This run uses the ASAP7 PDK with modified .lib files. The gates' delay, capacitance and power values were changed, so the results differ from those of the original ASAP7. The other PDK files (.lef, .gds, wire RC) are unchanged.

$ cat src/rtl/nmos_pmos.sv
// Four-register 4-bit calculator: ALU on R[rd_addr] and an immediate, result written on each falling clk edge.
// Define NMOS_PMOS_SWITCH_LEVEL_EN to build the combinational datapath from nmos/pmos switch cells.

`ifdef NMOS_PMOS_SWITCH_LEVEL_EN
module np_inv (output wire y, input wire a);
    supply1 vdd;
    supply0 gnd;
    pmos p0 (y, vdd, a);
    nmos n0 (y, gnd, a);
endmodule

module np_nand2 (output wire y, input wire a, input wire b);
    supply1 vdd;
    supply0 gnd;
    wire mid;
    pmos p0 (y, vdd, a);
    pmos p1 (y, vdd, b);
    nmos n0 (y, mid, a);
    nmos n1 (mid, gnd, b);
endmodule

module np_nor2 (output wire y, input wire a, input wire b);
    supply1 vdd;
    supply0 gnd;
    wire mid;
    pmos p0 (mid, vdd, a);
    pmos p1 (y, mid, b);
    nmos n0 (y, gnd, a);
    nmos n1 (y, gnd, b);
endmodule

module np_and2 (output wire y, input wire a, input wire b);
    wire t;
    np_nand2 u_n (.y(t), .a(a), .b(b));
    np_inv   u_i (.y(y), .a(t));
endmodule

module np_or2 (output wire y, input wire a, input wire b);
    wire t;
    np_nor2 u_n (.y(t), .a(a), .b(b));
    np_inv  u_i (.y(y), .a(t));
endmodule

module np_xor2 (output wire y, input wire a, input wire b);
    wire n1, n2, n3;
    np_nand2 u0 (.y(n1), .a(a),  .b(b));
    np_nand2 u1 (.y(n2), .a(a),  .b(n1));
    np_nand2 u2 (.y(n3), .a(b),  .b(n1));
    np_nand2 u3 (.y(y),  .a(n2), .b(n3));
endmodule

// y = s ? b : a
module np_mux2 (output wire y, input wire a, input wire b, input wire s);
    wire ns, t0, t1;
    np_inv   u0 (.y(ns), .a(s));
    np_nand2 u1 (.y(t0), .a(a),  .b(ns));
    np_nand2 u2 (.y(t1), .a(b),  .b(s));
    np_nand2 u3 (.y(y),  .a(t0), .b(t1));
endmodule
`endif

module nmos_pmos (
    input  logic       clk,
    input  logic       rst,
    input  logic [1:0] rd_addr,
    input  logic [3:0] immediate,
    input  logic [1:0] we_addr,
    input  logic [2:0] control,
    output logic [3:0] rd_data
);
    logic [3:0] regs [4];
    logic [3:0] b_mux;
    logic [3:0] sum;
    logic [3:0] result;
    logic [3:0] we_dec;
    logic       slt;

`ifdef NMOS_PMOS_SWITCH_LEVEL_EN
    wire [4:0] carry;
    wire [3:0] and_r, or_r, slt_vec, m_lo, m_hi, r_lo, r_hi;
    wire [3:0] half, gen_n, prop_n;
    wire       n_imm3, slt_t1, slt_t2, slt_t3, n_we0, n_we1;

    assign carry[0] = control[2];
    assign slt_vec  = {3'b000, slt};

    for (genvar j = 0; j < 4; j++) begin : g_bit
        np_mux2  u_rm0 (.y(m_lo[j]), .a(regs[0][j]), .b(regs[1][j]), .s(rd_addr[0]));
        np_mux2  u_rm1 (.y(m_hi[j]), .a(regs[2][j]), .b(regs[3][j]), .s(rd_addr[0]));
        np_mux2  u_rm2 (.y(rd_data[j]), .a(m_lo[j]), .b(m_hi[j]), .s(rd_addr[1]));
        np_xor2  u_bx  (.y(b_mux[j]), .a(immediate[j]), .b(control[2]));
        np_xor2  u_h   (.y(half[j]), .a(rd_data[j]), .b(b_mux[j]));
        np_xor2  u_s   (.y(sum[j]), .a(half[j]), .b(carry[j]));
        np_nand2 u_g   (.y(gen_n[j]), .a(rd_data[j]), .b(b_mux[j]));
        np_nand2 u_p   (.y(prop_n[j]), .a(half[j]), .b(carry[j]));
        np_nand2 u_c   (.y(carry[j+1]), .a(gen_n[j]), .b(prop_n[j]));
        np_and2  u_and (.y(and_r[j]), .a(rd_data[j]), .b(b_mux[j]));
        np_or2   u_or  (.y(or_r[j]), .a(rd_data[j]), .b(b_mux[j]));
        np_mux2  u_o0  (.y(r_lo[j]), .a(and_r[j]), .b(or_r[j]), .s(control[0]));
        np_mux2  u_o1  (.y(r_hi[j]), .a(sum[j]), .b(slt_vec[j]), .s(control[0]));
        np_mux2  u_o2  (.y(result[j]), .a(r_lo[j]), .b(r_hi[j]), .s(control[1]));
    end

    np_inv  u_ni  (.y(n_imm3), .a(immediate[3]));
    np_and2 u_sl1 (.y(slt_t1), .a(rd_data[3]), .b(n_imm3));
    np_or2  u_sl2 (.y(slt_t2), .a(rd_data[3]), .b(n_imm3));
    np_and2 u_sl3 (.y(slt_t3), .a(sum[3]), .b(slt_t2));
    np_or2  u_sl4 (.y(slt), .a(slt_t1), .b(slt_t3));

    np_inv  u_nw0 (.y(n_we0), .a(we_addr[0]));
    np_inv  u_nw1 (.y(n_we1), .a(we_addr[1]));
    np_and2 u_d0  (.y(we_dec[0]), .a(n_we1), .b(n_we0));
    np_and2 u_d1  (.y(we_dec[1]), .a(n_we1), .b(we_addr[0]));
    np_and2 u_d2  (.y(we_dec[2]), .a(we_addr[1]), .b(n_we0));
    np_and2 u_d3  (.y(we_dec[3]), .a(we_addr[1]), .b(we_addr[0]));
`else
    assign rd_data = regs[rd_addr];
    assign b_mux   = control[2] ? ~immediate : immediate;
    assign sum     = rd_data + b_mux + {3'b000, control[2]};
    // uses raw immediate[3] so control=111 gives a signed less-than
    assign slt     = (rd_data[3] & ~immediate[3]) | (sum[3] & (rd_data[3] | ~immediate[3]));
    assign we_dec  = 4'b0001 << we_addr;

    always_comb begin
        result = 4'b0000;
        case (control[1:0])
            2'b00:   result = rd_data & b_mux;
            2'b01:   result = rd_data | b_mux;
            2'b10:   result = sum;
            default: result = {3'b000, slt};
        endcase
    end
`endif

    always_ff @(negedge clk) begin
        if (rst) begin
            for (int i = 0; i < 4; i++) regs[i] <= 4'b0000;
        end else begin
            for (int i = 0; i < 4; i++) if (we_dec[i]) regs[i] <= result;
        end
    end
endmodule

$ cat config.mk
export PLATFORM = asap7
export DESIGN_NAME = nmos_pmos
export DESIGN_NICKNAME = d
export VERILOG_FILES = /design/src/rtl/nmos_pmos.sv
export SDC_FILE = /design/constraint.sdc
export NUM_CORES = 1
export LEC_CHECK = 0
export ABC_CLOCK_PERIOD_IN_PS = 620
export BC_NLDM_LIB_FILES = /design/modified/asap7sc7p5t_AO_RVT_FF_nldm_211120.lib /design/modified/asap7sc7p5t_INVBUF_RVT_FF_nldm_220122.lib /design/modified/asap7sc7p5t_OA_RVT_FF_nldm_211120.lib /design/modified/asap7sc7p5t_SIMPLE_RVT_FF_nldm_211120.lib /design/modified/asap7sc7p5t_SEQ_RVT_FF_nldm_220123.lib
export BUFFER_PORTS_ARGS = -buffer_cell BUFx2_ASAP7_75t_R
export CAP_MARGIN = 20
export CELL_PAD_IN_SITES_DETAIL_PLACEMENT = 0
export CELL_PAD_IN_SITES_GLOBAL_PLACEMENT = 1
export CORE_AREA = 1.2 1.2 8.1 8.3
export CORNER = BC
export CTS_BUF_LIST = BUFx2_ASAP7_75t_R BUFx4_ASAP7_75t_R BUFx8_ASAP7_75t_R
export CTS_CLUSTER_DIAMETER = 5
export CTS_CLUSTER_SIZE = 12
export DETAILED_ROUTE_END_ITERATION = 8
export DIE_AREA = 0 0 9.3 9.5
export PLACE_DENSITY = 0.67
export SYNTH_ARGS = -nofsm -noshare
export SYNTH_HDL_FRONTEND = slang
export SYNTH_SLANG_ARGS = --single-unit
$ cat constraint.sdc
# times in ps, capacitances in fF
create_clock -name clk -period 620 [get_ports clk]
set_input_delay 62 -clock clk [delete_from_list [all_inputs] [get_ports clk]]
set_output_delay 62 -clock clk [all_outputs]
set_load 2 [all_outputs]
$ cat asap7_excerpts/config.mk
# From asap7/config.mk (excerpt)
# The design's config.mk overrides what is set with ?=.
export DONT_USE_CELLS          = *x1p*_ASAP7* *xp*_ASAP7*
export DONT_USE_CELLS          += SDF* ICG*
export IO_PLACER_H             ?= M4
export IO_PLACER_V             ?= M5
export PLACE_DENSITY ?= 0.60
export MIN_ROUTING_LAYER       ?= M2
export MIN_CLK_ROUTING_LAYER   ?= M4
export MAX_ROUTING_LAYER       ?= M7
$ cat asap7_excerpts/tech.lef
# From asap7/lef/asap7_tech_1x_201209.lef (excerpt)
LAYER M1
  TYPE ROUTING ;
  DIRECTION VERTICAL ;
  PITCH 0.036 ;
  WIDTH 0.018 ;
END M1
LAYER M2
  TYPE ROUTING ;
  DIRECTION HORIZONTAL ;
  WIDTH 0.018 ;
  PITCH 0.045 0.036 ;
END M2
LAYER M3
  TYPE ROUTING ;
  DIRECTION VERTICAL ;
  PITCH 0.036 ;
  WIDTH 0.018 ;
END M3
LAYER M4
  TYPE ROUTING ;
  DIRECTION HORIZONTAL ;
  PITCH 0.048 ;
  WIDTH 0.024 ;
END M4
LAYER M5
  TYPE ROUTING ;
  DIRECTION VERTICAL ;
  PITCH 0.048 ;
  WIDTH 0.024 ;
END M5
LAYER M6
  TYPE ROUTING ;
  DIRECTION HORIZONTAL ;
  PITCH 0.064 ;
  WIDTH 0.032 ;
END M6
LAYER M7
  TYPE ROUTING ;
  DIRECTION VERTICAL ;
  PITCH 0.064 ;
  WIDTH 0.032 ;
  TYPE ROUTING ;
  DIRECTION VERTICAL ;
END M7
# From asap7/lef/asap7sc7p5t_28_R_1x_220121a.lef (excerpt)
SITE asap7sc7p5t
  CLASS CORE ;
  SIZE 0.054 BY 0.270 ;
END asap7sc7p5t
$ cat asap7_excerpts/setRC.tcl
# From asap7/setRC.tcl (excerpt)
# Resistance in kohm and capacitance in fF, per um of wire. Final timing uses extracted values instead.
set_layer_rc -layer M2 -resistance 4.62311E-02 -capacitance 1.84542E-01
set_layer_rc -layer M3 -resistance 3.63251E-02 -capacitance 1.53955E-01
set_layer_rc -layer M4 -resistance 2.03083E-02 -capacitance 1.89434E-01
set_layer_rc -layer M5 -resistance 1.93005E-02 -capacitance 1.71593E-01
set_layer_rc -layer M6 -resistance 1.18619E-02 -capacitance 1.76146E-01
set_layer_rc -layer M7 -resistance 1.25311E-02 -capacitance 1.47030E-01
set_wire_rc -signal -resistance 3.23151E-02 -capacitance 1.73323E-01
set_wire_rc -clock -resistance 5.13971E-02 -capacitance 1.44549E-01
$ cat asap7_excerpts/modified/cells.lib
/* modified .lib: these are not the original PDK's values */
/* An excerpt, not the whole library; the values are the modified ones that the flow read. Cells:
   for some kinds of gate, the type with the most instances after synthesis of run 1. The tables are
   samples, cut to their first index points. Units and nominal conditions, the same in each file,
   are given once. Other cells, attributes and tables are omitted. */
/* /design/modified/asap7sc7p5t_AO_RVT_FF_nldm_211120.lib (modified) */
library (asap7sc7p5t_AO_RVT_FF_nldm_211120) {
  delay_model : table_lookup;
  capacitive_load_unit (1,ff);
  leakage_power_unit : "1pW";
  time_unit : "1ps";
  voltage_unit : "1V";
  nom_voltage : 0.77;
  lu_table_template (delay_template_7x7_x1) {
    variable_1 : input_net_transition;
    variable_2 : total_output_net_capacitance;
  }
  cell (AO211x2_ASAP7_75t_R) {
    area : 0.23328;
    leakage_power () {
      value : 154.673;
    }
    pin (Y) {
      direction : output;
      function : "(A1 * A2) + (B) + (C)";
      timing () {
        related_pin : "A1";
        timing_sense : positive_unate;
        timing_type : combinational;
        cell_rise (delay_template_7x7_x1) {
          index_1 ("5, 10");
          index_2 ("1.44, 2.88, 5.76");
          values ( \
            "28.1034, 31.7908, 38.0134", \
            "29.8578, 33.5634, 39.7807" \
          );
        }
      }
    }
    pin (A1) {
      direction : input;
      capacitance : 0.929107;
    }
    pin (A2) {
      direction : input;
      capacitance : 0.880416;
    }
    pin (B) {
      direction : input;
      capacitance : 0.840519;
    }
    pin (C) {
      direction : input;
      capacitance : 0.87798;
    }
  }
}
/* /design/modified/asap7sc7p5t_INVBUF_RVT_FF_nldm_220122.lib (modified) */
library (asap7sc7p5t_INVBUF_RVT_FF_nldm_211120) {
  lu_table_template (delay_template_7x7_x1) {
    variable_1 : input_net_transition;
    variable_2 : total_output_net_capacitance;
  }
  cell (BUFx6f_ASAP7_75t_R) {
    area : 0.1458;
    leakage_power () {
      value : 307.897;
    }
    pin (Y) {
      direction : output;
      function : "A";
      timing () {
        related_pin : "A";
        timing_sense : positive_unate;
        timing_type : combinational;
        cell_rise (delay_template_7x7_x1) {
          index_1 ("5, 10, 20");
          index_2 ("2.88, 5.76");
          values ( \
            "17.1048, 19.7038", \
            "19.5155, 22.1013", \
            "23.3943, 26.0102" \
          );
        }
      }
    }
    pin (A) {
      direction : input;
      capacitance : 1.66645;
    }
  }
  cell (INVx1_ASAP7_75t_R) {
    area : 0.04374;
    leakage_power () {
      value : 31.6377;
    }
    pin (Y) {
      direction : output;
      function : "!A";
      timing () {
        related_pin : "A";
        timing_sense : negative_unate;
        timing_type : combinational;
        cell_rise (delay_template_7x7_x1) {
          index_1 ("5, 10, 20");
          index_2 ("0.72, 1.44");
          values ( \
            "5.81731, 8.02926", \
            "7.47277, 9.91282", \
            "9.81556, 13.0567" \
          );
        }
      }
    }
    pin (A) {
      direction : input;
      capacitance : 0.752088;
    }
  }
}
/* /design/modified/asap7sc7p5t_OA_RVT_FF_nldm_211120.lib (modified) */
library (asap7sc7p5t_OA_RVT_FF_nldm_211120) {
  lu_table_template (delay_template_7x7_x1) {
    variable_1 : input_net_transition;
    variable_2 : total_output_net_capacitance;
  }
  power_lut_template (power_template_7x7_x1) {
    variable_1 : input_transition_time;
    variable_2 : total_output_net_capacitance;
  }
  cell (OA211x2_ASAP7_75t_R) {
    area : 0.11664;
    leakage_power () {
      value : 97.7843;
    }
    pin (Y) {
      direction : output;
      function : "(A1 * B * C) + (A2 * B * C)";
      timing () {
        related_pin : "A1";
        timing_sense : positive_unate;
        timing_type : combinational;
        cell_rise (delay_template_7x7_x1) {
          index_1 ("5, 10, 20");
          index_2 ("1.44, 2.88");
          values ( \
            "25.5539, 29.3614", \
            "27.4279, 31.1091", \
            "31.036, 34.8066" \
          );
        }
      }
      internal_power () {
        related_pin : "C";
        when : "(!A1 * A2 * B)";
        rise_power (power_template_7x7_x1) {
          index_1 ("5, 10");
          index_2 ("1.44, 2.88");
          values ( \
            "0.183822, 0.188627", \
            "0.182117, 0.18676" \
          );
        }
      }
    }
    pin (A1) {
      direction : input;
      capacitance : 0.497873;
    }
    pin (A2) {
      direction : input;
      capacitance : 0.524785;
    }
    pin (B) {
      direction : input;
      capacitance : 0.402056;
    }
    pin (C) {
      direction : input;
      capacitance : 0.41148;
    }
  }
}
/* /design/modified/asap7sc7p5t_SIMPLE_RVT_FF_nldm_211120.lib (modified) */
library (asap7sc7p5t_SIMPLE_RVT_FF_nldm_250407) {
  lu_table_template (delay_template_7x7) {
    variable_1 : input_net_transition;
    variable_2 : total_output_net_capacitance;
  }
  power_lut_template (power_template_7x7) {
    variable_1 : input_transition_time;
    variable_2 : total_output_net_capacitance;
  }
  cell (AND2x2_ASAP7_75t_R) {
    area : 0.08748;
    cell_leakage_power : 111.495;
    leakage_power () {
      value : 111.495;
    }
    pin (Y) {
      direction : output;
      function : "(A * B)";
      timing () {
        related_pin : "A";
        timing_sense : positive_unate;
        timing_type : combinational;
        cell_rise (delay_template_7x7) {
          index_1 ("5, 10");
          index_2 ("1.44, 2.88");
          values ( \
            "22.4295, 26.2701", \
            "23.9266, 27.7635" \
          );
        }
      }
    }
    pin (A) {
      direction : input;
      capacitance : 0.627735;
    }
    pin (B) {
      direction : input;
      capacitance : 0.640482;
    }
  }
  cell (MAJx2_ASAP7_75t_R) {
    area : 0.13122;
    cell_leakage_power : 162.831;
    leakage_power () {
      value : 162.831;
    }
    pin (Y) {
      direction : output;
      function : "(A * B) + (A * C) + (B * C)";
      timing () {
        related_pin : "A";
        timing_sense : positive_unate;
        timing_type : combinational;
        cell_rise (delay_template_7x7) {
          index_1 ("5, 10, 20");
          index_2 ("1.44, 2.88");
          values ( \
            "17.7505, 20.4968", \
            "19.2933, 22.0353", \
            "22.345, 25.0789" \
          );
        }
      }
    }
    pin (A) {
      direction : input;
      capacitance : 0.686493;
    }
    pin (B) {
      direction : input;
      capacitance : 1.30073;
    }
    pin (C) {
      direction : input;
      capacitance : 1.12014;
    }
  }
  cell (NAND2x1_ASAP7_75t_R) {
    area : 0.08748;
    cell_leakage_power : 88.3576;
    leakage_power () {
      value : 88.3576;
    }
    pin (Y) {
      direction : output;
      function : "(!A) + (!B)";
      timing () {
        related_pin : "A";
        timing_sense : negative_unate;
        timing_type : combinational;
        cell_rise (delay_template_7x7) {
          index_1 ("5, 10");
          index_2 ("0.72, 1.44, 2.88");
          values ( \
            "7.13454, 8.97662, 12.5574", \
            "8.64246, 10.4955, 14.1007" \
          );
        }
      }
    }
    pin (A) {
      direction : input;
      capacitance : 1.04661;
    }
    pin (B) {
      direction : input;
      capacitance : 1.04813;
    }
  }
  cell (NOR2x1_ASAP7_75t_R) {
    area : 0.08748;
    cell_leakage_power : 58.7173;
    leakage_power () {
      value : 58.7173;
    }
    pin (Y) {
      direction : output;
      function : "(!A * !B)";
      timing () {
        related_pin : "A";
        timing_sense : negative_unate;
        timing_type : combinational;
        cell_rise (delay_template_7x7) {
          index_1 ("5, 10");
          index_2 ("0.72, 1.44, 2.88");
          values ( \
            "7.68816, 9.82867, 14.0152", \
            "9.06912, 11.278, 15.4855" \
          );
        }
      }
    }
    pin (A) {
      direction : input;
      capacitance : 1.07855;
    }
    pin (B) {
      direction : input;
      capacitance : 1.09315;
    }
  }
  cell (OR3x1_ASAP7_75t_R) {
    area : 0.08748;
    cell_leakage_power : 62.6138;
    leakage_power () {
      value : 62.6138;
    }
    pin (Y) {
      direction : output;
      function : "(A) + (B) + (C)";
      timing () {
        related_pin : "A";
        timing_sense : positive_unate;
        timing_type : combinational;
        cell_rise (delay_template_7x7) {
          index_1 ("5, 10");
          index_2 ("0.72, 1.44");
          values ( \
            "15.6773, 18.9438", \
            "17.8858, 21.1564" \
          );
        }
      }
      internal_power () {
        related_pin : "C";
        rise_power (power_template_7x7) {
          index_1 ("5, 10, 20");
          index_2 ("0.72, 1.44, 2.88");
          values ( \
            "0.324064, 0.334669, 0.343373", \
            "0.315996, 0.324429, 0.334417", \
            "0.308429, 0.315969, 0.325264" \
          );
        }
      }
    }
    pin (A) {
      direction : input;
      capacitance : 0.823656;
    }
    pin (B) {
      direction : input;
      capacitance : 0.772616;
    }
    pin (C) {
      direction : input;
      capacitance : 0.814298;
    }
  }
  cell (XOR2x2_ASAP7_75t_R) {
    area : 0.16038;
    cell_leakage_power : 178.224;
    leakage_power () {
      value : 178.224;
    }
    pin (Y) {
      direction : output;
      function : "(A * !B) + (!A * B)";
      timing () {
        related_pin : "A";
        timing_sense : non_unate;
        timing_type : combinational;
        cell_rise (delay_template_7x7) {
          index_1 ("5, 10");
          index_2 ("1.44, 2.88");
          values ( \
            "23.4709, 26.0977", \
            "24.9618, 27.5928" \
          );
        }
      }
    }
    pin (A) {
      direction : input;
      capacitance : 1.07549;
    }
    pin (B) {
      direction : input;
      capacitance : 1.16828;
    }
  }
}
/* /design/modified/asap7sc7p5t_SEQ_RVT_FF_nldm_220123.lib (modified) */
library (asap7sc7p5t_SEQ_RVT_FF_nldm_220123) {
  lu_table_template (delay_template_7x7) {
    variable_1 : input_net_transition;
    variable_2 : total_output_net_capacitance;
  }
  power_lut_template (passive_power_template_7x1) {
    variable_1 : input_transition_time;
  }
  cell (DFFLQNx1_ASAP7_75t_R) {
    area : 0.2916;
    leakage_power () {
      value : 117.544;
    }
    pin (QN) {
      direction : output;
      function : "IQN";
      timing () {
        related_pin : "CLK";
        timing_sense : non_unate;
        timing_type : falling_edge;
        cell_rise (delay_template_7x7) {
          index_1 ("5, 10, 20");
          index_2 ("0.72, 1.44, 2.88");
          values ( \
            "42.8788, 47.2329, 54.294", \
            "44.8726, 49.2252, 56.2949", \
            "49.0943, 53.4432, 60.5087" \
          );
        }
      }
    }
    pin (CLK) {
      direction : input;
      capacitance : 0.622294;
      internal_power () {
        when : "(!D * !QN)";
        rise_power (passive_power_template_7x1) {
          index_1 ("5, 10");
          values ( \
            "0.655257, 0.648536" \
          );
        }
      }
    }
    pin (D) {
      direction : input;
      capacitance : 0.738534;
    }
    ff (IQN,IQNN) {
      clocked_on : "!CLK";
      next_state : "!D";
    }
  }
}
Results with the modified .lib:
# == Yosys cells after proc, flatten, opt, wreduce, memory -nomap -nowiden ==
# Memories as Yosys holds them, arrays and structs flattened.
# Index checks and enable logic that the tools add are counted.
# word_totals
memories,1
mem_bits_rw,16
latchBits,0
mem_bits_ro,0
inputBits,13
regBits,0
out_inout_bits,4
# op_classes
addsub,2
n_bitwise,12
mux,20
div,0
magnitude_cmp,0
n_reduce_logical,1
multipliers,0
shift,1
n_eq_ne,2
# memory_table
memory,words,width,read_ports,rd_clocked_by_memory_dff,wr,line_no,text
regs,4,4,1,0,4,71,logic [3:0] regs [4];
# op_table
operator,n
$mux 4,5
$mux 1,14
$pmux 4 s3,1
$or 1x1->1,6
$add 4x1->4,1
$add 4x4->4,1
$and 4x4->4,1
$not 4->4,1
$or 4x4->4,1
$shl 1x2->4 const A,1
$and 1x1->1,2
$eq 2x1->1 const B,1
$eq 2x2->1 const B,1
$logic_not 2->1,1
$not 1->1,1

# == Logic depth before layout (Yosys ltp) ==
# Gate-level depths: netlist of run 1.
# depth
depth_word,8
mapped_depth,11
depth_no_buf,10

# == Use of the excerpt's cells after synthesis of run 1 ==
# synth_cells_by_type
cell_type,n,area_um2
INVx1,18,0.787
OA211x2,17,1.983
OR3x1,17,1.487
DFFLQNx1,16,4.666
NAND2x1,16,1.400
AND2x2,7,0.612
MAJx2,5,0.656
AO211x2,4,0.933
XOR2x2,4,0.642
BUFx6f,2,0.292
NOR2x1,2,0.175
other types (20),35,4.432
total,143,18.065

Results with the modified .lib:
==> flow_summary.ini, run 1 <==
[layout]
fill_cells = 269
final_area_um2 = 21.7
regMostFlops = regs
num_antenna_cells = 0
layout-drive-gt1-share = 0.479
layout.nets = 184
regArea_um2 = 4.67
reg_top3 = regs: 16 flops
largest_reg_flops = 16
final_cell_mix = BUFx2 (18), INVx1 (17), OA211x2 (17), OR3x1 (17), DFFLQNx1 (16)
multi_input_area_um2 = 12.2
areaGrowthSynthToFinish_pct = 20.3
final_common_cell = BUFx2

[logic_synthesis]
syn_area_um2 = 18.1
postSynthAreaPerCell_um2 = 0.126
ys_seq_area_frac = 0.258
yosys_warnings = 1
syn_nets = 157
synthCells = 143
ys_seq_elements = 16
synthDistinctLibCells = 31

[critical_path]
crit_path_max_fanout = 4
r2r_start = regs[2][1]
end_kind = output port
required_ps = 558
path_class = flop to output port
cp-startpoint = regs[2][2]
setup.worst_path.start_class = flop
r2r_cells = 10
crit_arrival_ps = 551

[global_routing]
grt_pass1_wl_um = 583
grt_max_degree = 14
grt_pass1_vias = 1310
grt_usage = 0.0517
grt_overflow = 0

[placed_design]
place_area_um2 = 21.1
place_congestion = 0.547
post-dp-hpwl_um = 298
dp_slack_ps = -48.9
io_buffer_count = 16

[detailed_routing]
totalWireLength_um = 358
via_per_inst = 6.25
route.m3.wl_um = 176
via_count = 1368
m2Wirelength_um = 148
drt_first_iter_violations = 31
postRouteAntennaNets = 0
firstDrtPassIters = 3
drc = 0
m4_length_um = 19
avgRoutedWirePerCell_um = 1.63

[clock_network]
cts_tree = done
cts_buffer_depth = 2
cts_buffers = 3
path_clk_slew_ps = 33
cts_hold_buf = 0
cts.sinks = 16
htreeDepth = 1
cts-root-buf = BUFx2
clk_latency_ps = 56

[power]
seq_power_share = 0.399
switching_share = 0.304
clkPwrFrac = 0.246
leakage_nw = 14.0
power.switching_mw = 0.0410
power_frac_comb = 0.355
power_density_mw_per_mm2 = 6210
p_int_mw = 0.0939
peakVddDrop_mv = 1.01

[timing]
tightest_slew_ps = 72.9
worst_clock_skew_ps = 4.26
drv_slew = 0
rsz0062_at_grt = no
holdWs_ps = 73.3
hold_viol_final = 0
maxSlewHeadroom = 0.772
setup_slack_ps = 7.37
setup_violations = 0

[floorplan]
die_y_um = 9.50
ios = 17
fp-row-count = 25
die-area_um2 = 88.4
dieWidth_um = 9.30
fp.coreArea_um2 = 46.3
initial_core_util = 0.390

[outcome]
status = finished, final reports clean

[hold_path]
hold_class = flop to flop
hold_start = regs[1][3]
holdPathStages = 2

[job]
max-cap-violations = 0
==> area by class of cell <==
class,count,share of cell area
timing repair buffer,26,0.0946
inverter,20,0.0430
tap,50,0.0671
sequential,16,0.215
multi-input combinational,103,0.562
clock buffer,4,0.0181
==> synthesized netlist by cell type <==
cell type,count,area (um2)
AO22x1,2,0.262
AO31x2,1,0.233
INVx3,1,0.0729
BUFx6f,2,0.292
AO21x1,4,0.350
NAND2x2,1,0.146
DFFLQNx1,16,4.67
BUFx3,1,0.0875
NAND2x1,16,1.40
AO211x2,4,0.933
MAJx2,5,0.656
AOI211x1,1,0.175
OA211x2,17,1.98
INVx1,18,0.787
XOR2x2,4,0.642
BUFx2,1,0.0729
OR3x1,17,1.49
OAI21x1,9,1.05
FAx1,1,0.204
AO32x1,1,0.117
NOR2x2,1,0.146
OA31x2,1,0.219
AND2x2,7,0.612
OA21x2,1,0.102
INVx2,1,0.0583
AO221x1,1,0.146
OR2x2,2,0.175
NAND3x1,2,0.321
XNOR2x1,1,0.175
XNOR2x2,2,0.321
NOR2x1,2,0.175
==> logic make-up after synthesis <==
kind of cell / share of synthesized area
AND/OR/NAND/NOR: 0.247
flip-flops: 0.258
AO/OA/AOI/OAI: 0.308
XOR/XNOR: 0.0630
buffers and inverters: 0.0759
adder cells (fa/ha/maj): 0.0476
==> critical path: stages, from the launching register on <==
cell	delay, ps
DFFLQNx1	60
NAND2x1	7
OA211x2	38
BUFx3	27
NOR2x2	14
INVx2	12
BUFx2	27
==> per-layer routing <==
metal / GRT usage / vias to the layer above / share of wire
M5: 0.0194 / 0 / 0.034
M4: 0.0123 / 12 / 0.053
M2: 0.112 / 755 / 0.41
M3: 0.106 / 53 / 0.49
M6: 0 / 0 / 0
M7: 0 / - / 0
M1: - / 548 / -
==> power groups by stage <==
stage                     clock, mW  combinational [mW]  sequential (mW)
after floorplan                   0              0.0382           0.0551
after global placement            0              0.0465           0.0554
after detailed placement          0              0.0470           0.0554
after CTS                    0.0333              0.0484           0.0539
after global routing         0.0343              0.0501           0.0542
final                        0.0332              0.0479           0.0539
==> worst paths after layout <==
check / to / slack [ps]
hold / removal: regs[1][3] / 73
hold reg to reg: regs[1][3] / 73
setup reg to reg: regs[3][2] / 312
setup / recovery: rd_data[2] / 7
==> repair_timing <==
action | CTS | global route
resized for setup | 1 | 1
setup buffers | 3 | 0
endpoints found under the setup margin | 2 | 1
cloned | 0 | 0
==> stage by stage <==
stage / std cells / total power, mW / utilization / TNS, ps
detailed placement: 213 / 0.102 / 0.456 / -555
finish: 219 / 0.135 / 0.469 / 0
floorplan: 143 / 0.0933 / - / -0.836
global placement: 213 / 0.102 / 0.456 / -510
CTS: 220 / 0.136 / 0.471 / 0
global route: 219 / 0.139 / 0.469 / 0
No activity file was read; power rests on OpenSTA's default activity.
==> run 2, diff against run 1 <==
==> config.mk (replaced) <==
export PLATFORM = asap7
export DESIGN_NAME = nmos_pmos
export DESIGN_NICKNAME = d
export VERILOG_FILES = /design/src/rtl/nmos_pmos.sv
export SDC_FILE = /design/constraint.sdc
export NUM_CORES = 1
export LEC_CHECK = 0
export ABC_AREA = 1
export ABC_CLOCK_PERIOD_IN_PS = 620
export BC_NLDM_LIB_FILES = /design/modified/asap7sc7p5t_AO_RVT_FF_nldm_211120.lib /design/modified/asap7sc7p5t_INVBUF_RVT_FF_nldm_220122.lib /design/modified/asap7sc7p5t_OA_RVT_FF_nldm_211120.lib /design/modified/asap7sc7p5t_SIMPLE_RVT_FF_nldm_211120.lib /design/modified/asap7sc7p5t_SEQ_RVT_FF_nldm_220123.lib
export BUFFER_PORTS_ARGS = -buffer_cell BUFx2_ASAP7_75t_R
export CAP_MARGIN = 20
export CELL_PAD_IN_SITES_DETAIL_PLACEMENT = 0
export CELL_PAD_IN_SITES_GLOBAL_PLACEMENT = 1
export CORE_AREA = 1.2 1.2 8.4 8.6
export CORNER = BC
export CTS_BUF_LIST = BUFx2_ASAP7_75t_R BUFx4_ASAP7_75t_R BUFx8_ASAP7_75t_R
export CTS_CLUSTER_DIAMETER = 5
export CTS_CLUSTER_SIZE = 12
export DETAILED_ROUTE_END_ITERATION = 8
export DIE_AREA = 0 0 9.6 9.8
export PLACE_DENSITY = 0.68
export SYNTH_ARGS = -nofsm -noshare
export SYNTH_HDL_FRONTEND = slang
export SYNTH_SLANG_ARGS = --single-unit
Results with the modified .lib:
==> flow_summary.ini, run 2 <==
[critical_path]
crit_arrival_ps = 518
path_class = flop to output port
end_kind = output port
rrSetupSlack_ps = 373
max_stage_delay_ps = 58
crit_path_max_fanout = 5
setup.worst_path.start_class = flop
path_cells = INVx1, NAND2x1, AO21x2, NAND2x2, BUFx2
r2r_cells = 9
slowest_stage = DFFLQNx1
required_ps = 558
timing.rr.end = regs[2][1]
r2r_start = regs[1][0]

[floorplan]
ios = 17
dieWidth_um = 9.60
initial_core_util = 0.392
fp-row-count = 26
die_y_um = 9.80
die-area_um2 = 94.1
fp.coreArea_um2 = 50.0

[power]
switching_share = 0.330
p_int_mw = 0.0869
leakage_nw = 16.6
power_density_mw_per_mm2 = 5710
clkPwrFrac = 0.254
seq_power_share = 0.403
power_frac_comb = 0.342
peakVddDrop_mv = 0.911
power.switching_mw = 0.0429

[detailed_routing]
postRouteAntennaNets = 0
totalWireLength_um = 351
avgRoutedWirePerCell_um = 1.42
m4_length_um = 23
firstDrtPassIters = 2
via_count = 1283
route.m3.wl_um = 175
m2Wirelength_um = 144
via_per_inst = 5.17
drt_first_iter_violations = 9
drc = 0

[logic_synthesis]
yosysTopAreaCell = NAND2x1
synthDistinctLibCells = 23
synth_area_leaders = NAND2x1 (26%), DFFLQNx1 (24%), NAND3x1 (9.0%)
synth_flop_cell = DFFLQNx1
yosysMostFrequentCell = NAND2x1
postSynthAreaPerCell_um2 = 0.112
synth_top_area_share = 0.259
yosys_warnings = 1
yosys-top-cells-count = NAND2x1 (58), INVx1 (36), DFFLQNx1 (16)
ys_seq_area_frac = 0.238
synthCells = 175
syn_area_um2 = 19.6
synthArstFlopShare = 0
syn_nets = 189
ys_seq_elements = 16

[hold_path]
holdPathStages = 3
holdPathEnd = regs[1][3]
hold_start = regs[1][3]
hold_class = flop to flop

[clock_network]
htreeDepth = 1
cts-root-buf = BUFx2
path_clk_slew_ps = 32
cts_setup_buffers = 0
cts_tree = done
cts_buffers = 3
cts_buffer_depth = 2
cts_hold_buf = 0
ctsResizeCount = 0
cts.sinks = 16
clk_latency_ps = 55

[layout]
num_antenna_cells = 0
reg_top3 = regs: 16 flops
layout-drive-gt1-share = 0.250
final_common_cell = NAND2x1
fill_cells = 299
multi_input_area_um2 = 13.0
regMostFlops = regs
areaGrowthSynthToFinish_pct = 15.8
final_cell_mix = NAND2x1 (58), INVx1 (36), BUFx2 (19)
regArea_um2 = 4.67
largest_reg_flops = 16
layout.nets = 211

[timing]
maxSlewHeadroom = 0.771
drv_slew = 0
hold_viol_final = 0
tightest_slew_ps = 73.2
worst_clock_skew_ps = 3.76
setup_violations = 0
rsz0062_at_grt = no
holdWs_ps = 60.8
tns_ps = 0

[global_routing]
grt_max_degree = 10
grt_pass1_wl_um = 572
grt_overflow = 0
grt_usage = 0.0488
grt_pass1_vias = 1261

[job]
max-cap-violations = 0

[placed_design]
place_congestion = 0.531
io_buffer_count = 16
post-dp-hpwl_um = 299

[outcome]
status = finished, final reports clean
[run 2: cell count changes in the layout (fill, tap and decap cells not counted), moves of 6 or more]
cell / delta
OA211x2: -17
OAI21x1: -7
NAND3x1: +9
NAND2x2: +6
INVx1: +19
AO21x1: +6
OR3x1: -17
BUFx3: -9
NAND2x1: +43
[run 2: kinds of logic after synthesis]
group,synth area share
flip-flops,0.238
AO/OA/AOI/OAI,0.0825
XOR/XNOR,0.0669
buffers and inverters,0.0996
adder cells (fa/ha/maj),0.0238
AND/OR/NAND/NOR,0.490
[run 2: final cells by class]
class,instances,area share
Tap cell,52,0.0667
Clock buffer,4,0.0173
Timing Repair Buffer,18,0.0590
Inverter,38,0.0795
Multi-Input combinational cell,120,0.572
Sequential cell,16,0.205
[run 2: stage by stage]
stage          std cells  power [mW]  instance area (um2)   util  setup WS, ps
5_1_grt              248       0.134                 22.7  0.454          30.6
2_1_floorplan        175      0.0898                 19.6      -          28.6
6_report             248       0.130                 22.7  0.454          39.6
3_3_place_gp         244      0.0983                 22.3  0.446          9.85
4_1_cts              248       0.131                 22.7  0.454          38.4
3_5_place_dp         244      0.0987                 22.3  0.446          4.07
[run 2: worst max path at each step]
stage                     startpoint          to  slack, ps  depth (start not counted)
final                     regs[3][3]  rd_data[3]         40                          5
after global routing      regs[2][3]  rd_data[3]         31                          5
after CTS                 regs[3][3]  rd_data[3]         38                          5
after detailed placement  rd_addr[0]  regs[3][1]          4                         11
after global placement    rd_addr[0]  regs[3][1]         10                         11
after floorplan           rd_addr[0]  regs[0][1]         29                         11
[run 2: per-layer routing]
| metal | part of all wire | track usage |
|---|---|---|
| M2 | 0.41 | 0.104 |
| M4 | 0.066 | 0.0164 |
| M5 | 0.020 | 0.0124 |
| M6 | 0 | 0 |
| M7 | 0 | 0 |
| M3 | 0.50 | 0.102 |
[run 2: critical path, delay by kind of cell, from the launching register on]
family | cells | cell delay (ps)
flops | 1 | 58
buf+inv | 2 | 45
simple gates | 2 | 21
compound gates | 1 | 27
[run 2: power by group through the flow]
stage | registers (mW) | clock network (mW) | logic (mW)
2_1_floorplan | 0.0537 | 0 | 0.0361
3_3_place_gp | 0.0539 | 0 | 0.0444
3_5_place_dp | 0.0539 | 0 | 0.0448
4_1_cts | 0.0524 | 0.0336 | 0.0449
5_1_grt | 0.0525 | 0.0344 | 0.0468
6_report | 0.0524 | 0.0330 | 0.0445
==> run 3, diff against run 2 <==
==> constraint.sdc (replaced) <==
# times in ps, capacitances in fF
create_clock -name clk -period 620 [get_ports clk]
set_input_delay 0 -clock clk [delete_from_list [all_inputs] [get_ports clk]]
set_output_delay 0 -clock clk [all_outputs]
set_load 2 [all_outputs]
Results with the modified .lib:
==> flow_summary.ini, run 3 (same netlist as run 2, synthesis figures left out) <==
[outcome]
status = finished, final reports clean

[global_routing]
grt_usage = 0.0453
grt_overflow = 0
grt_max_degree = 10
grt_pass1_wl_um = 538
grt_pass1_vias = 1263

[timing]
hold_viol_final = 0
maxSlewHeadroom = 0.768
tns_ps = 0
drv_slew = 0
holdWs_ps = 60.2
setup_violations = 0
rsz0062_at_grt = no
tightest_slew_ps = 74.3
worst_clock_skew_ps = 3.65
setup_slack_ps = 104

[floorplan]
fp.coreArea_um2 = 50.0
fp-row-count = 26
ios = 17
initial_core_util = 0.392
dieWidth_um = 9.60
die-area_um2 = 94.1
die_y_um = 9.80

[layout]
regArea_um2 = 4.67
layout.nets = 209
final_area_um2 = 22.6
final_common_cell = NAND2x1
final_core_util = 0.451
final_cell_mix = NAND2x1 (58), INVx1 (36), BUFx2 (19)
regMostFlops = regs
layout-drive-gt1-share = 0.242
reg_top3 = regs: 16 flops
largest_reg_flops = 16
multi_input_area_um2 = 13.0
areaGrowthSynthToFinish_pct = 14.9
fill_cells = 300
finalNonFillerCells = 246
num_antenna_cells = 0

[clock_network]
cts.sinks = 16
ctsResizeCount = 0
cts_setup_buffers = 0
clk_latency_ps = 54
cts-root-buf = BUFx2
htreeDepth = 1
cts_buffer_depth = 2
path_clk_slew_ps = 31
cts_buffers = 3
cts_hold_buf = 0
cts_tree = done

[hold_path]
holdPathEnd = regs[1][3]
holdPathStages = 3
hold_start = regs[1][3]
hold_class = flop to flop

[placed_design]
post-dp-hpwl_um = 291
place_congestion = 0.542
dp_slack_ps = 52.8
dp_cells = 242
place_area_um2 = 22.2
io_buffer_count = 16

[power]
peakVddDrop_mv = 1.17
power_mw = 0.128
leakage_nw = 16.4
power_density_mw_per_mm2 = 5700

[critical_path]
r2r_cells = 9
crit_arrival_ps = 516
setup.worst_path.start_class = flop
required_ps = 620
end_kind = output port
r2r_start = regs[1][0]
crit_path_max_fanout = 5
rrSetupSlack_ps = 359
path_class = flop to output port
timing.rr.end = regs[0][1]

[detailed_routing]
drt_first_iter_violations = 3
via_count = 1235
firstDrtPassIters = 3
via_per_inst = 5.02
drc = 0
postRouteAntennaNets = 0
totalWireLength_um = 330
avgRoutedWirePerCell_um = 1.34

[job]
max-cap-violations = 0
## run 3: cell types whose count changed in the layout (fill, tap and decap cells not counted), sizes merged
| cell | previous run | this run |
|---|---|---|
| BUF | 22 | 20 |
## run 3: final cells by class
cell class / count / share of cell area
inverter: 38 / 0.0802
clock buffer: 4 / 0.0175
timing repair buffer: 16 / 0.0517
multi-input combinational: 120 / 0.577
tap: 52 / 0.0672
sequential: 16 / 0.207
## run 3: how the worst max path moves through the flow
stage	startpoint	endpoint	slack (ps)	cells after the start
global placement	rd_addr[0]	regs[3][1]	58	11
detailed placement	rd_addr[0]	regs[0][1]	53	11
global route	regs[0][3]	rd_data[3]	92	5
CTS	regs[0][3]	rd_data[3]	101	5
finish	regs[0][3]	rd_data[3]	104	5
floorplan	rd_addr[0]	regs[0][1]	91	11
## run 3: routing by layer
layer / wire (um) / vias to the layer above / part of all wire / global-route usage
M4: 17 / 6 / 0.052 / 0.0133
M7: 0 / - / 0 / 0
M5: 8 / 0 / 0.024 / 0.0137
M2: 143 / 639 / 0.43 / 0.0998
M6: 0 / 0 / 0 / 0
M3: 161 / 35 / 0.49 / 0.0919
M1: - / 555 / - / -
## run 3: report_power, final
group	internal (mW)	leakage, nW	switching (mW)
logic	0.0171	14.1	0.0262
registers	0.0509	2.05	0.00147
clock network	0.0181	0.334	0.0146
total	0.0862	16.4	0.0423
## run 3: critical path: stages, from the launching register on
cell and delay (ps):
DFFLQNx1 56, INVx1 16, NAND2x1 7, AO21x2 27, NAND2x2 15, BUFx2 29
